--- config.mk ---
export PLATFORM = asap7
export DESIGN_NAME = button_debounce
export DESIGN_NICKNAME = d
export VERILOG_FILES = /design/src/rtl/button_debounce.sv
export SDC_FILE = /design/constraint.sdc
export NUM_CORES = 1
export LEC_CHECK = 0
export BUFFER_PORTS_ARGS = -buffer_cell BUFx4_ASAP7_75t_R
export CAP_MARGIN = 20
export CORE_AREA = 0.5 0.5 4.6 4.8
export CORNER = TC
export CTS_BUF_LIST = BUFx8_ASAP7_75t_R
export CTS_CLUSTER_SIZE = 10
export DETAILED_ROUTE_END_ITERATION = 12
export DIE_AREA = 0 0 5.1 5.3
export MAX_ROUTING_LAYER = M5
export PLACE_DENSITY = 0.53
export RECOVER_POWER = 25
export SYNTH_ARGS = -nofsm -noshare
export SYNTH_HDL_FRONTEND = slang
export SYNTH_SLANG_ARGS = --single-unit
--- constraint.sdc ---
# times in ps, capacitances in fF
create_clock -name clk -period 500 [get_ports clk]
set_input_delay 50 -clock clk [delete_from_list [all_inputs] [get_ports clk]]
set_output_delay 50 -clock clk [all_outputs]
set_load 2 [all_outputs]
--- src/rtl/button_debounce.sv ---
// Push-button conditioner: two-flop synchroniser, stability counter and a
// four-state FSM. Emits a single-cycle `en` pulse per accepted press and the
// debounced level `btn_level`.
// Optional feature: define BUTTON_DEBOUNCE_AUTO_REPEAT_EN to emit repeat pulses
// every REPEAT_CYCLES cycles while the button stays pressed.
module button_debounce #(
  parameter int unsigned DEBOUNCE_CYCLES = 16,
  parameter int unsigned REPEAT_CYCLES   = 8
) (
  input  logic clk,
  input  logic rst,
  input  logic btn_in,
  output logic en,
  output logic btn_level
);

  localparam int unsigned CntMax = (DEBOUNCE_CYCLES > REPEAT_CYCLES) ? DEBOUNCE_CYCLES
                                                                      : REPEAT_CYCLES;
  localparam int unsigned CntW   = $clog2(CntMax);

  localparam logic [CntW-1:0] DebLast = CntW'(DEBOUNCE_CYCLES - 1);
`ifdef BUTTON_DEBOUNCE_AUTO_REPEAT_EN
  localparam logic [CntW-1:0] RepLast = CntW'(REPEAT_CYCLES - 1);
`endif

  typedef enum logic [1:0] {
    StReleased,
    StPressWait,
    StPressed,
    StReleaseWait
  } state_e;

  logic            s1_d, s1_q;
  logic            s2_d, s2_q;
  state_e          state_d, state_q;
  logic [CntW-1:0] cnt_d, cnt_q;
  logic            en_d, en_q;
  logic            btn_level_d, btn_level_q;

  // Synchroniser stages: only s2_q is ever looked at by the FSM.
  always_comb begin
    s1_d = btn_in;
    s2_d = s1_q;
  end

  // Next-state, counter and registered-output logic.
  always_comb begin
    state_d = state_q;
    cnt_d   = cnt_q;
    en_d    = 1'b0;
    unique case (state_q)
      StReleased: begin
        if (s2_q) begin
          state_d = StPressWait;
          cnt_d   = '0;
        end
      end
      StPressWait: begin
        if (!s2_q) begin
          state_d = StReleased;
          cnt_d   = '0;
        end else if (cnt_q == DebLast) begin
          state_d = StPressed;
          cnt_d   = '0;
          en_d    = 1'b1;
        end else begin
          cnt_d = cnt_q + CntW'(1);
        end
      end
      StPressed: begin
        if (!s2_q) begin
          state_d = StReleaseWait;
          cnt_d   = '0;
        end
`ifdef BUTTON_DEBOUNCE_AUTO_REPEAT_EN
        else if (cnt_q == RepLast) begin
          cnt_d = '0;
          en_d  = 1'b1;
        end else begin
          cnt_d = cnt_q + CntW'(1);
        end
`endif
      end
      StReleaseWait: begin
        if (s2_q) begin
          // Release bounce: back to pressed without a new pulse.
          state_d = StPressed;
          cnt_d   = '0;
        end else if (cnt_q == DebLast) begin
          state_d = StReleased;
          cnt_d   = '0;
        end else begin
          cnt_d = cnt_q + CntW'(1);
        end
      end
      default: begin
        state_d = StReleased;
        cnt_d   = '0;
      end
    endcase
    btn_level_d = (state_d == StPressed) || (state_d == StReleaseWait);
  end

  // State register with synchronous reset taking priority over everything.
  always_ff @(posedge clk) begin
    if (rst) begin
      s1_q        <= 1'b0;
      s2_q        <= 1'b0;
      state_q     <= StReleased;
      cnt_q       <= '0;
      en_q        <= 1'b0;
      btn_level_q <= 1'b0;
    end else begin
      s1_q        <= s1_d;
      s2_q        <= s2_d;
      state_q     <= state_d;
      cnt_q       <= cnt_d;
      en_q        <= en_d;
      btn_level_q <= btn_level_d;
    end
  end

  assign en        = en_q;
  assign btn_level = btn_level_q;

endmodule

# [Yosys cells after proc, flatten, opt, wreduce, memory -nomap -nowiden]
# Cells that the tools add are included.
[classes] muxes=14 reduce_logical=4 addsub=1 bitwise_logic=2 eq_ne=8
[ops] operator="two-way mux 4 bit" count=5
[ops] operator="one-hot mux 4 bit (4 select lines)" count=1
[ops] operator="two-way mux 2 bit" count=6
[ops] operator="equality test 2 bit (second input constant)" count=4
[ops] operator="one-hot mux 2 bit (4 select lines)" count=1
[ops] operator="adder 4 x 1 -> 4 bit (second input constant)" count=1
[ops] operator="equality test 4 bit (second input constant)" count=1
[ops] operator="inequality test 2 bit (second input constant)" count=2
[ops] operator="OR reduction 3 bit" count=1
[ops] operator="equality test 2 x 1 -> 1 bit (second input constant)" count=1
[ops] operator="zero test 2 bit" count=1
[ops] operator="NOT 1 bit" count=2
[ops] operator="AND reduction 2 bit" count=1
[ops] operator="logical OR 1 bit" count=1
[ops] operator="two-way mux 1 bit" count=1
[word_totals] elab_cells=35 input_bits=3 regBits=10 output_inout_bits=2

# [Logic depth before layout (Yosys ltp)]
# Gate-level depths: netlist of run 1.
[logic_depth] word_depth=6 mapped_depth=4 mapped_depth_nobuf=3

# [Worst setup path before layout of run 1]
# No wires, ideal clock.
[synth_path] kind="register -> register" startpoint="register cnt_q[0]" endpoint="register en_q, in the netlist en" setup_slack_ps=308.7 arrival_ps=174.8 path_stages_with_launch=5 path_buffers=1 period_less_slack_ps=191.3 setup_ps=16.5 path_cell_list="DFFHQNx1 -> BUFx6f -> OR5x1 -> OR4x1 -> INVx2"
[synth_via] elab_chain_cells=2
[synth_rtl] item="from (decl)" line_no="36" source="logic [CntW-1:0] cnt_d, cnt_q;"
[synth_rtl] item="from (signal assigned)" line_no="117" source="cnt_q <= cnt_d;"
[synth_rtl] item="equality test 4 bit" line_no="62" source="end else if (cnt_q == DebLast) begin"
[synth_rtl] item="two-way mux 1 bit" line_no="62"
[synth_rtl] item="to (signal assigned)" line_no="118" source="en_q <= en_d;"
[synth_rtl] item="to (decl)" line_no="37" source="logic en_d, en_q;"
# No other way between the ends.
# A chain may end at the register's enable or synchronous reset.

==> flow_summary_export.csv, run 1 <==
group,metric,value,unit
logic_synthesis,ys_async_sr_fraction,0,%
timing,finalCritPeriodShare,41.21,%
logic_synthesis,synth_seq_area_share,44.55,%
worst_setup_path,worstSetupEndpointType,"primary output",
place,portBuffers,4,
logic_synthesis,synth.most_common_cell,"DFFHQNx1",
logic_synthesis,synth.distinct_cells,20,
routing,first_pass_iters,3,
timing,hold_viol_final,0,
routing,m2_length,32,um
logic_synthesis,synth-seq-cells,9,
clocking,clkTransAtPathRegs,11,ps
timing,finalSetupTns,0,ps
logic_synthesis,yosysTopAreaCell,"DFFHQNx1",
routing,ant_nets,0,
logic_synthesis,yosys.area.top_type_share,44.55,%
routing,drt-initial-drc-count,3,
timing,worst_pin_slew,59.32,ps
global_route,grt_usage,6.549,%
timing,period_needed,206.1,ps
logic_synthesis,yosys-top-cells-count,"DFFHQNx1 (9), INVx1 (7), AND3x1 (4), OR3x1 (3)",
worst_setup_path,worstSetupPathType,"flop to primary output",
power_and_ir_drop,powerDensity,6889,nW/um^2
cells_and_area,multiInputGateArea,2.756,um^2
global_route,grt_pass1_wl,153,um
clocking,cts_hold_buf,0,
clocking,cts-root-buf,"BUFx8",
cells_and_area,seqCellArea,2.624,um^2
worst_setup_path,crit_path_max_fanout,4,
clocking,cts_resized,0,
routing,drc,0,
timing,setup_violations,0,
floorplanning,io_pins,5,
clocking,cts_buffers,3,
logic_synthesis,syn_area_per_cell,0.1339,um^2
timing,fmax,4.853,GHz
logic_synthesis,syn_nets,47,
routing,drt_wl_total,82,um
clocking,cts_setup_buffers,0,
logic_synthesis,synth_area,5.890,um^2
cells_and_area,final_nets,55,
clocking,cts_sinks,9,
timing,finClkSkew,0.8905,ps
timing,rsz0062_at_grt,"no",
routing,wl_m3,42,um
flow_run,maxCapViolations,0,
cells_and_area,antennaDiodeCount,0,
routing,dr_wl_m4,5,um
floorplanning,dieArea,27.03,um^2
floorplanning,start_util,35.91,%
floorplanning,die_x,5.100,um
cells_and_area,syn_to_final_growth,28.97,%
power_and_ir_drop,p_leak,6.736,nW
timing,fin_hold_ws,26.53,ps
power_and_ir_drop,p_total,52.33,uW
cells_and_area,fill_cells,89,
status,status,"finished, final reports clean",
logic_synthesis,syn_inst,44,
logic_synthesis,synth_area_leaders,"DFFHQNx1 (45%), AND3x1 (5.9%), XNOR2x2 (5.4%)",
power_and_ir_drop,irDropWorstVdd,2.077,mV
global_route,grt-ovfl-total,0,
clocking,ctsHtreeMaxLevel,1,
logic_synthesis,synth-warning-count,1,
clocking,clock_latency,42,ps
cells_and_area,drive_gt1_share,33.33,%
routing,vias,378,
global_route,grt_max_degree,8,
place,gp_congestion,0.5302,
routing,via_per_inst,4.667,
clocking,clock_path_buffers,2,
logic_synthesis,ys.flop_type,"DFFHQNx1",
min_path,hold_class,"input pin to flop",
floorplanning,placementRows,15,
timing,relSlewSlack,81.46,%
place,hpwl,64,um
clocking,cts_tree,"built",
routing,wl_per_cell,1.012,um
floorplanning,die_y,5.300,um
worst_setup_path,cp.arrival,156,ps
timing,slew_viol_final,0,
global_route,grt_pass1_vias,388,
floorplanning,core,16.40,um^2
worst_setup_path,worstSetupStartpointType,"flop",
worst_setup_path,worstPathRequired,450,ps
-- cells in the final DEF (no fill, tap or decap) --
cell type  netlist  routed
DFFHQNx1         9       9
INVx1            7       8
AND3x1           4       4
BUFx4            0       4
OR3x1            3       3
BUFx8            0       3
OA211x2          2       2
XNOR2x2          2       2
OR4x1            2       2
OAI21x1          2       2
OA21x2           2       2
AND2x2           1       1
NOR2x1           1       1
OR5x1            1       1
NAND2x1          1       1
XOR2x2           1       1
AO21x1           1       1
INVx2            1       1
AND4x1           1       1
AOI21x1          1       1
AND3x2           1       1
-- logic make-up (layout without fill, tap and decap cells) --
| group | Yosys count | count (layout) | synth area share (%) |
|---|---|---|---|
| simple gates | 15 | 15 | 23.76 |
| compound gates | 8 | 8 | 14.85 |
| buf+inv | 9 | 16 | 8.663 |
| flops | 9 | 9 | 44.55 |
| xor+xnor | 3 | 3 | 8.168 |
-- worst max-delay path: stages (launching register included) --
cell,delay [ps]
DFFHQNx1,65
INVx1,20
BUFx4,29
-- sequential cells by signal, indices dropped and copies added (netlist names) --
signal	count
en	1
state_q	2
s1_q	1
cnt_q	4
s2_q	1
-- final cells by class --
class	instances	share of cell area, %
repair buffers	4	5.374
flip-flops and latches	9	34.55
well taps	30	11.52
inverters	8	4.798
clock buffers	3	6.910
clock inverters	1	0.5758
multi-input cells	26	36.28
-- where the power goes --
| group | internal, mW | switching [mW] |
|---|---|---|
| Combinational | 0.000882 | 0.000876 |
| Sequential | 0.0218 | 0.000335 |
| Clock | 0.0206 | 0.00783 |
| Total | 0.0433 | 0.00904 |
-- layer usage --
metal	global-route usage [%]	share of wire, %	up-vias
M5	1.830	2.4	0
M6	-	0	0
M4	4.248	6.1	7
M3	8.935	51	14
M7	-	0	-
M2	10.11	39	194
M1	-	-	163
-- metrics by stage --
step / std cells / worst slack [ps] / utilization (%) / instance area, um^2
after global placement: 77 / 302.0 / 42.84 / 7.028
after detailed placement: 77 / 299.0 / 42.84 / 7.028
after CTS: 81 / 293.8 / 46.31 / 7.596
after global routing: 81 / 289.8 / 46.31 / 7.596
after floorplan: 44 / 308.7 / - / 5.890
final: 81 / 293.9 / 46.31 / 7.596
-- worst paths after layout --
check | start | end | slack (ps) | cells past startpoint
setup / recovery | state_q[1] | btn_level | 294 | 2
hold / removal | rst | cnt_q[1] | 27 | 2
setup reg to reg | cnt_q[0] | en | 301 | 3
hold reg to reg | s1_q | s2_q | 50 | 1
Power figures use the tool's default switching activity.
==> run 2: changes to the inputs <==
- PLACE_DENSITY: 0.53 -> 0.55
- clock period: 500 -> 169 ps (I/O delays scaled with it)
==> flow_summary_export.csv, run 2 (synthesis gave the netlist of run 1 again) <==
group,metric,value,unit
cells_and_area,final_util,51.91,%
routing,wl_m3,45,um
flow_run,maxCapViolations,0,
routing,wl_per_cell,1.022,um
global_route,grt_usage,6.823,%
worst_setup_path,rr_worst_depth,4,
power_and_ir_drop,p_leak,8.817,nW
worst_setup_path,worstReg2RegStart,"cnt_q[0]",
timing,period_needed,175.0,ps
cells_and_area,final_cell_mix,"DFFHQNx1 (9), BUFx3 (9), INVx1 (7)",
place,dpl_cell_area,7.727,um^2
worst_setup_path,cp.arrival,158,ps
power_and_ir_drop,irDropWorstVdd,5.400,mV
timing,rsz0062_at_grt,"yes",
place,gp_congestion,0.4820,
timing,hold_viol_final,0,
power_and_ir_drop,swShare,17.82,%
worst_setup_path,worstPathRequired,152,ps
global_route,grt_max_degree,7,
place,place_inst,85,
timing,worst_pin_slew,40.18,ps
cells_and_area,instances_no_fill,91,
status,violations,"setup timing",
power_and_ir_drop,pwr-share-comb,4.3,%
clocking,cts_tree,"built",
worst_setup_path,cpPeakStageDelay,61,ps
routing,drc,0,
power_and_ir_drop,internal_power,129.0,uW
worst_setup_path,rrSetupSlack,-5,ps
cells_and_area,fill_cells,87,
worst_setup_path,cpMaxStageDelayCell,"DFFHQNx1",
worst_setup_path,worstSetupPathType,"flop to primary output",
routing,drt_wl_total,93,um
cells_and_area,antennaDiodeCount,0,
global_route,grt_pass1_wl,159,um
cells_and_area,largestRegisters,"cnt_q: 4 flops, state_q: 2 flops",
floorplanning,dieArea,27.03,um^2
routing,drt-initial-drc-count,5,
place,place_ws,-11.18,ps
global_route,grt-ovfl-total,0,
cells_and_area,top_register,"cnt_q",
routing,dr_wl_m4,6,um
worst_setup_path,cp_cell_sequence,"BUFx3 -> INVx2 -> BUFx6f",
worst_setup_path,critPathLaunch,"state_q[1]",
timing,setup_violations,5,
power_and_ir_drop,power.switching,27.97,uW
worst_setup_path,worstSetupEndpointType,"primary output",
worst_setup_path,worstSetupStartpointType,"flop",
global_route,grt_pass1_vias,400,
floorplanning,placementRows,15,
floorplanning,io_pins,5,
place,portBuffers,4,
clocking,clkTransAtPathRegs,11,ps
timing,worst_slack,-5.979,ps
routing,first_pass_iters,3,
clocking,ctsHtreeMaxLevel,1,
cells_and_area,final_area,8.515,um^2
cells_and_area,syn_to_final_growth,44.56,%
timing,finClkSkew,0.7011,ps
floorplanning,start_util,35.91,%
cells_and_area,final_nets,65,
floorplanning,die_x,5.100,um
timing,relSlewSlack,87.44,%
clocking,clock_path_buffers,2,
power_and_ir_drop,pwr-share-clk,54.2,%
power_and_ir_drop,powerDensity,18440,nW/um^2
clocking,clock_latency,42,ps
routing,vias,424,
worst_setup_path,crit_path_max_fanout,3,
power_and_ir_drop,p_total,157.0,uW
clocking,cts_sinks,9,
routing,ant_nets,0,
worst_setup_path,crit_path_end,"btn_level",
floorplanning,die_y,5.300,um
clocking,cts_buffers,3,
cells_and_area,largest_reg_flops,4,
clocking,cts-root-buf,"BUFx8",
min_path,hold_class,"input pin to flop",
timing,finalCritPeriodShare,103.5,%
timing,fmax,5.715,GHz
timing,slew_viol_final,0,
place,hpwl,67.10,um
cells_and_area,drive_gt1_share,45.90,%
routing,via_per_inst,4.659,
power_and_ir_drop,pwr-share-seq,41.5,%
status,status,"complete, but fails checks",
floorplanning,core,16.40,um^2
routing,m2_length,39,um
worst_setup_path,reg2reg_to,"cnt_q[1]",
run 2: how the worst min path moves through the flow:
stage,depth (start not counted),startpoint,slack [ps],endpoint
after global routing,2,btn_in,3,s1_q
after detailed placement,2,rst,38,cnt_q[1]
after floorplan,1,rst,12,cnt_q[1]
after CTS,2,btn_in,3,s1_q
after global placement,2,rst,38,cnt_q[1]
final,2,btn_in,3,s1_q
run 2: power groups by stage:
| stage | registers (mW) | logic [mW] | clock network, mW |
|---|---|---|---|
| after floorplan | 0.0668 | 0.00327 | 0 |
| after global placement | 0.0666 | 0.00632 | 0 |
| after detailed placement | 0.0666 | 0.00636 | 0 |
| after CTS | 0.0651 | 0.00678 | 0.0862 |
| after global routing | 0.0651 | 0.00712 | 0.0889 |
| final | 0.0651 | 0.00678 | 0.0851 |
run 2: layer usage:
layer | part of all wire (%) | global-route usage [%]
M3 | 48 | 8.690
M7 | 0 | -
M5 | 2.2 | 2.163
M4 | 6.5 | 4.425
M6 | 0 | -
M2 | 42 | 11.13
run 2: repair_timing:
action,4_1_cts,5_1_grt
resized for setup,3,0
hold endpoints to repair,2,0
setup endpoints to repair,5,7
pin swaps,7,3
setup buffers,0,1
hold buffers,1,0
run 2: final cells by class:
type                       count  area [um^2]  share of cell area (%)
multi-input combinational     26        2.756                   32.36
tap                           30       0.8748                   10.27
inverter                       8       0.3791                   4.452
clock buffer                   3       0.5249                   6.164
sequential                     9        2.624                   30.82
clock inverter                 1      0.04374                  0.5137
timing repair buffer          14        1.312                   15.41
run 2: worst max-delay path, delay by kind of cell (launching register included):
kind                   cells  cell delay, ps
buffers and inverters      3              54
flip-flops                 1              61
run 2: per-stage QoR:
step / TNS [ps] / hold slack [ps]
final: -21.00 / 2.892
after global routing: -41.46 / 2.861
after CTS: -19.12 / 2.509
after detailed placement: -49.03 / 38.47
after global placement: -42.78 / 38.13
after floorplan: -59.52 / 11.61
==> run 3: changes to the inputs <==
- ABC_AREA: default -> 1
- CORE_AREA: 0.5 0.5 4.6 4.8 -> default
- CORE_MARGIN: default -> 0.5
- CORE_UTILIZATION: default -> 40
- DIE_AREA: 0 0 5.1 5.3 -> default
- PLACE_DENSITY: 0.55 -> 0.6
- clock period: 169 -> 145 ps (I/O delays scaled with it)
==> flow_summary_export.csv, run 3 <==
group,metric,value,unit
status,status,"complete, but fails checks",
status,violations,"setup timing",
power_and_ir_drop,internal_power,150.7,uW
clocking,cts_tree,"built",
cells_and_area,final_nets,75,
timing,period_needed,176.9,ps
logic_synthesis,synth_area_leaders,"DFFHQNx1 (38%), AOI21x1 (8.4%), NOR2x1 (7.5%)",
timing,worst_slack,-31.87,ps
global_route,grt_pass1_wl,177,um
worst_setup_path,rr_worst_depth,4,
floorplanning,start_util,42.02,%
timing,rsz0062_at_grt,"yes",
logic_synthesis,synth-warning-count,1,
min_path,holdPathEnd,"s1_q",
routing,first_pass_iters,2,
cells_and_area,instances_no_fill,101,
global_route,grt_max_degree,7,
global_route,use_m2,11.11,%
global_route,grt-ovfl-total,0,
cells_and_area,largestRegisters,"cnt_q: 4 flops, state_q: 2 flops",
logic_synthesis,synth_seq_area_share,37.58,%
min_path,hold_class,"input pin to flop",
cells_and_area,final_util,60.53,%
clocking,cts_sinks,9,
cells_and_area,largest_reg_flops,4,
min_path,hp-start,"btn_in",
place,portBuffers,4,
worst_setup_path,reg2reg_to,"cnt_q[0]",
logic_synthesis,syn_nets,55,
place,place_inst,94,
worst_setup_path,worstSetupPathDepth,4,
worst_setup_path,crit_path_max_fanout,5,
worst_setup_path,rrSetupSlack,-32,ps
worst_setup_path,worstSetupEndpointType,"flop",
flow_run,maxCapViolations,0,
timing,slew_viol_final,0,
logic_synthesis,yosys.area.top_type_share,37.58,%
cells_and_area,final_cell_mix,"INVx1 (10), DFFHQNx1 (8), BUFx3 (8)",
global_route,busiest_layer,"M2",
logic_synthesis,synth-seq-cells,9,
logic_synthesis,syn_area_per_cell,0.1343,um^2
power_and_ir_drop,p_leak,10.72,nW
logic_synthesis,syn_inst,52,
cells_and_area,antennaDiodeCount,0,
place,hpwl,73.30,um
worst_setup_path,cpMaxStageDelayCell,"DFFHQNx2",
min_path,worstHoldPathCells,2,
power_and_ir_drop,swShare,18.24,%
clocking,cts_hold_buf,0,
worst_setup_path,worst-path-buf-inv,1,
timing,fmax,5.654,GHz
floorplanning,io_pins,5,
power_and_ir_drop,powerDensity,18330,nW/um^2
clocking,clock_latency,42,ps
cells_and_area,syn_to_final_growth,44.05,%
cells_and_area,top_register,"cnt_q",
global_route,use_m4,4.589,%
place,gp_congestion,0.4930,
routing,drc,0,
routing,via_per_inst,4.139,
worst_setup_path,worstSetupPathType,"flop to flop",
worst_setup_path,cp.arrival,207,ps
timing,finClkSkew,0.8660,ps
logic_synthesis,yosys-top-cells-count,"DFFHQNx1 (9), INVx1 (9), NOR2x1 (6), AOI21x1 (5)",
routing,drt-initial-drc-count,3,
clocking,ctsHtreeMaxLevel,1,
power_and_ir_drop,pwr-share-seq,41.3,%
worst_setup_path,worstReg2RegStart,"state_q[1]",
timing,finalCritPeriodShare,122.0,%
logic_synthesis,ys.flop_type,"DFFHQNx1",
routing,wl_per_cell,0.9208,um
routing,drt_wl_total,93,um
worst_setup_path,worstPathRequired,176,ps
logic_synthesis,ys_async_sr_fraction,0,%
cells_and_area,drive_gt1_share,42.25,%
worst_setup_path,cp_cell_sequence,"BUFx6f -> XNOR2x1 -> AOI21x1 -> NOR2x2",
power_and_ir_drop,pwr-share-clk,53.5,%
clocking,clock_path_buffers,2,
global_route,use_m3,9.818,%
worst_setup_path,crit_family,"flip-flops",
logic_synthesis,yosysTopAreaCell,"DFFHQNx1",
worst_setup_path,cpPeakStageDelay,69,ps
floorplanning,placementRows,15,
global_route,grt_usage,7.273,%
floorplanning,dieArea,26.81,um^2
clocking,clkTransAtPathRegs,10,ps
timing,relSlewSlack,78.96,%
clocking,cts_buffers,3,
global_route,grt_pass1_vias,436,
power_and_ir_drop,pwr-share-comb,5.2,%
cells_and_area,final_common_cell,"INVx1",
floorplanning,core,16.62,um^2
timing,hold_viol_final,0,
routing,vias,418,
logic_synthesis,synth_area,6.984,um^2
power_and_ir_drop,irDropWorstVdd,9.375,mV
floorplanning,die_x,5.178,um
power_and_ir_drop,power.switching,33.63,uW
routing,ant_nets,0,
clocking,cts-root-buf,"BUFx8",
cells_and_area,fill_cells,83,
timing,setup_violations,8,
logic_synthesis,synth.distinct_cells,15,
worst_setup_path,worstSetupStartpointType,"flop",
timing,worst_pin_slew,67.32,ps
floorplanning,die_y,5.178,um
-- run 3: cell types whose count changed after synthesis, moves of 3 or more --
cell	change
NAND2x2	+3
NAND2x1	+3
OR3x1	-3
NOR2x1	+5
AOI21x1	+4
AND3x1	-4
NAND3x1	+3
-- run 3: how the worst max path moves through the flow --
stage                     from        to  slack (ps)
floorplan           state_q[1]  cnt_q[0]         -30
global placement          s2_q  cnt_q[0]         -29
detailed placement        s2_q  cnt_q[0]         -30
CTS                 state_q[1]  cnt_q[1]         -32
global route        state_q[1]  cnt_q[0]         -36
finish              state_q[1]  cnt_q[0]         -32
-- run 3: area by class of cell --
cell class                      count  area [um^2]  share of cell area [%]
Multi-Input combinational cell     32        3.747                   37.25
Sequential cell                     9        2.639                   26.23
Timing Repair Buffer               16        1.735                   17.25
Tap cell                           30       0.8748                   8.696
Clock buffer                        3       0.5249                   5.217
Inverter                           10       0.4957                   4.928
Clock inverter                      1      0.04374                  0.4348
-- run 3: timing repair --
item | in CTS | in global routing
hold endpoints to repair | 0 | 0
resized for setup | 2 | 3
pin swaps | 6 | 6
setup buffers | 2 | 1
setup endpoints to repair | 8 | 8
-- run 3: through the flow --
| stage | cell area (um^2) | power (mW) | TNS (ps) | setup slack, ps | hold WS (ps) |
|---|---|---|---|---|---|
| floorplan | 6.998 | 0.08312 | -147.8 | -29.85 | 9.209 |
| global placement | 9.010 | 0.08771 | -148.6 | -28.52 | 46.44 |
| detailed placement | 9.010 | 0.08761 | -152.6 | -30.23 | 46.46 |
| CTS | 9.885 | 0.1861 | -193.2 | -32.37 | 1.297 |
| global route | 10.06 | 0.1890 | -220.1 | -35.77 | 1.018 |
| finish | 10.06 | 0.1844 | -187.0 | -31.87 | 1.548 |
-- run 3: kinds of logic (layout without fill, tap and decap cells) --
group | after synthesis | in the layout | synth area share, %
AND/OR/NAND/NOR | 20 | 20 | 32.36
buffers and inverters | 11 | 30 | 8.768
AO/OA/AOI/OAI | 10 | 10 | 16.49
flip-flops | 9 | 9 | 37.58
XOR/XNOR | 2 | 2 | 4.802
-- run 3: power groups by stage --
stage / Combinational (mW) / Sequential [mW] / Clock (mW)
after floorplan: 0.00516 / 0.0780 / 0
after global placement: 0.00979 / 0.0779 / 0
after detailed placement: 0.00971 / 0.0779 / 0
after CTS: 0.00977 / 0.0762 / 0.100
after global routing: 0.0101 / 0.0762 / 0.103
final: 0.00964 / 0.0762 / 0.0986
-- run 3: layer usage --
metal,wire length (um),part of all wire [%]
M7,0,0
M6,0,0
M5,3,3.2
M4,6,6.5
M3,44,47
M2,38,41
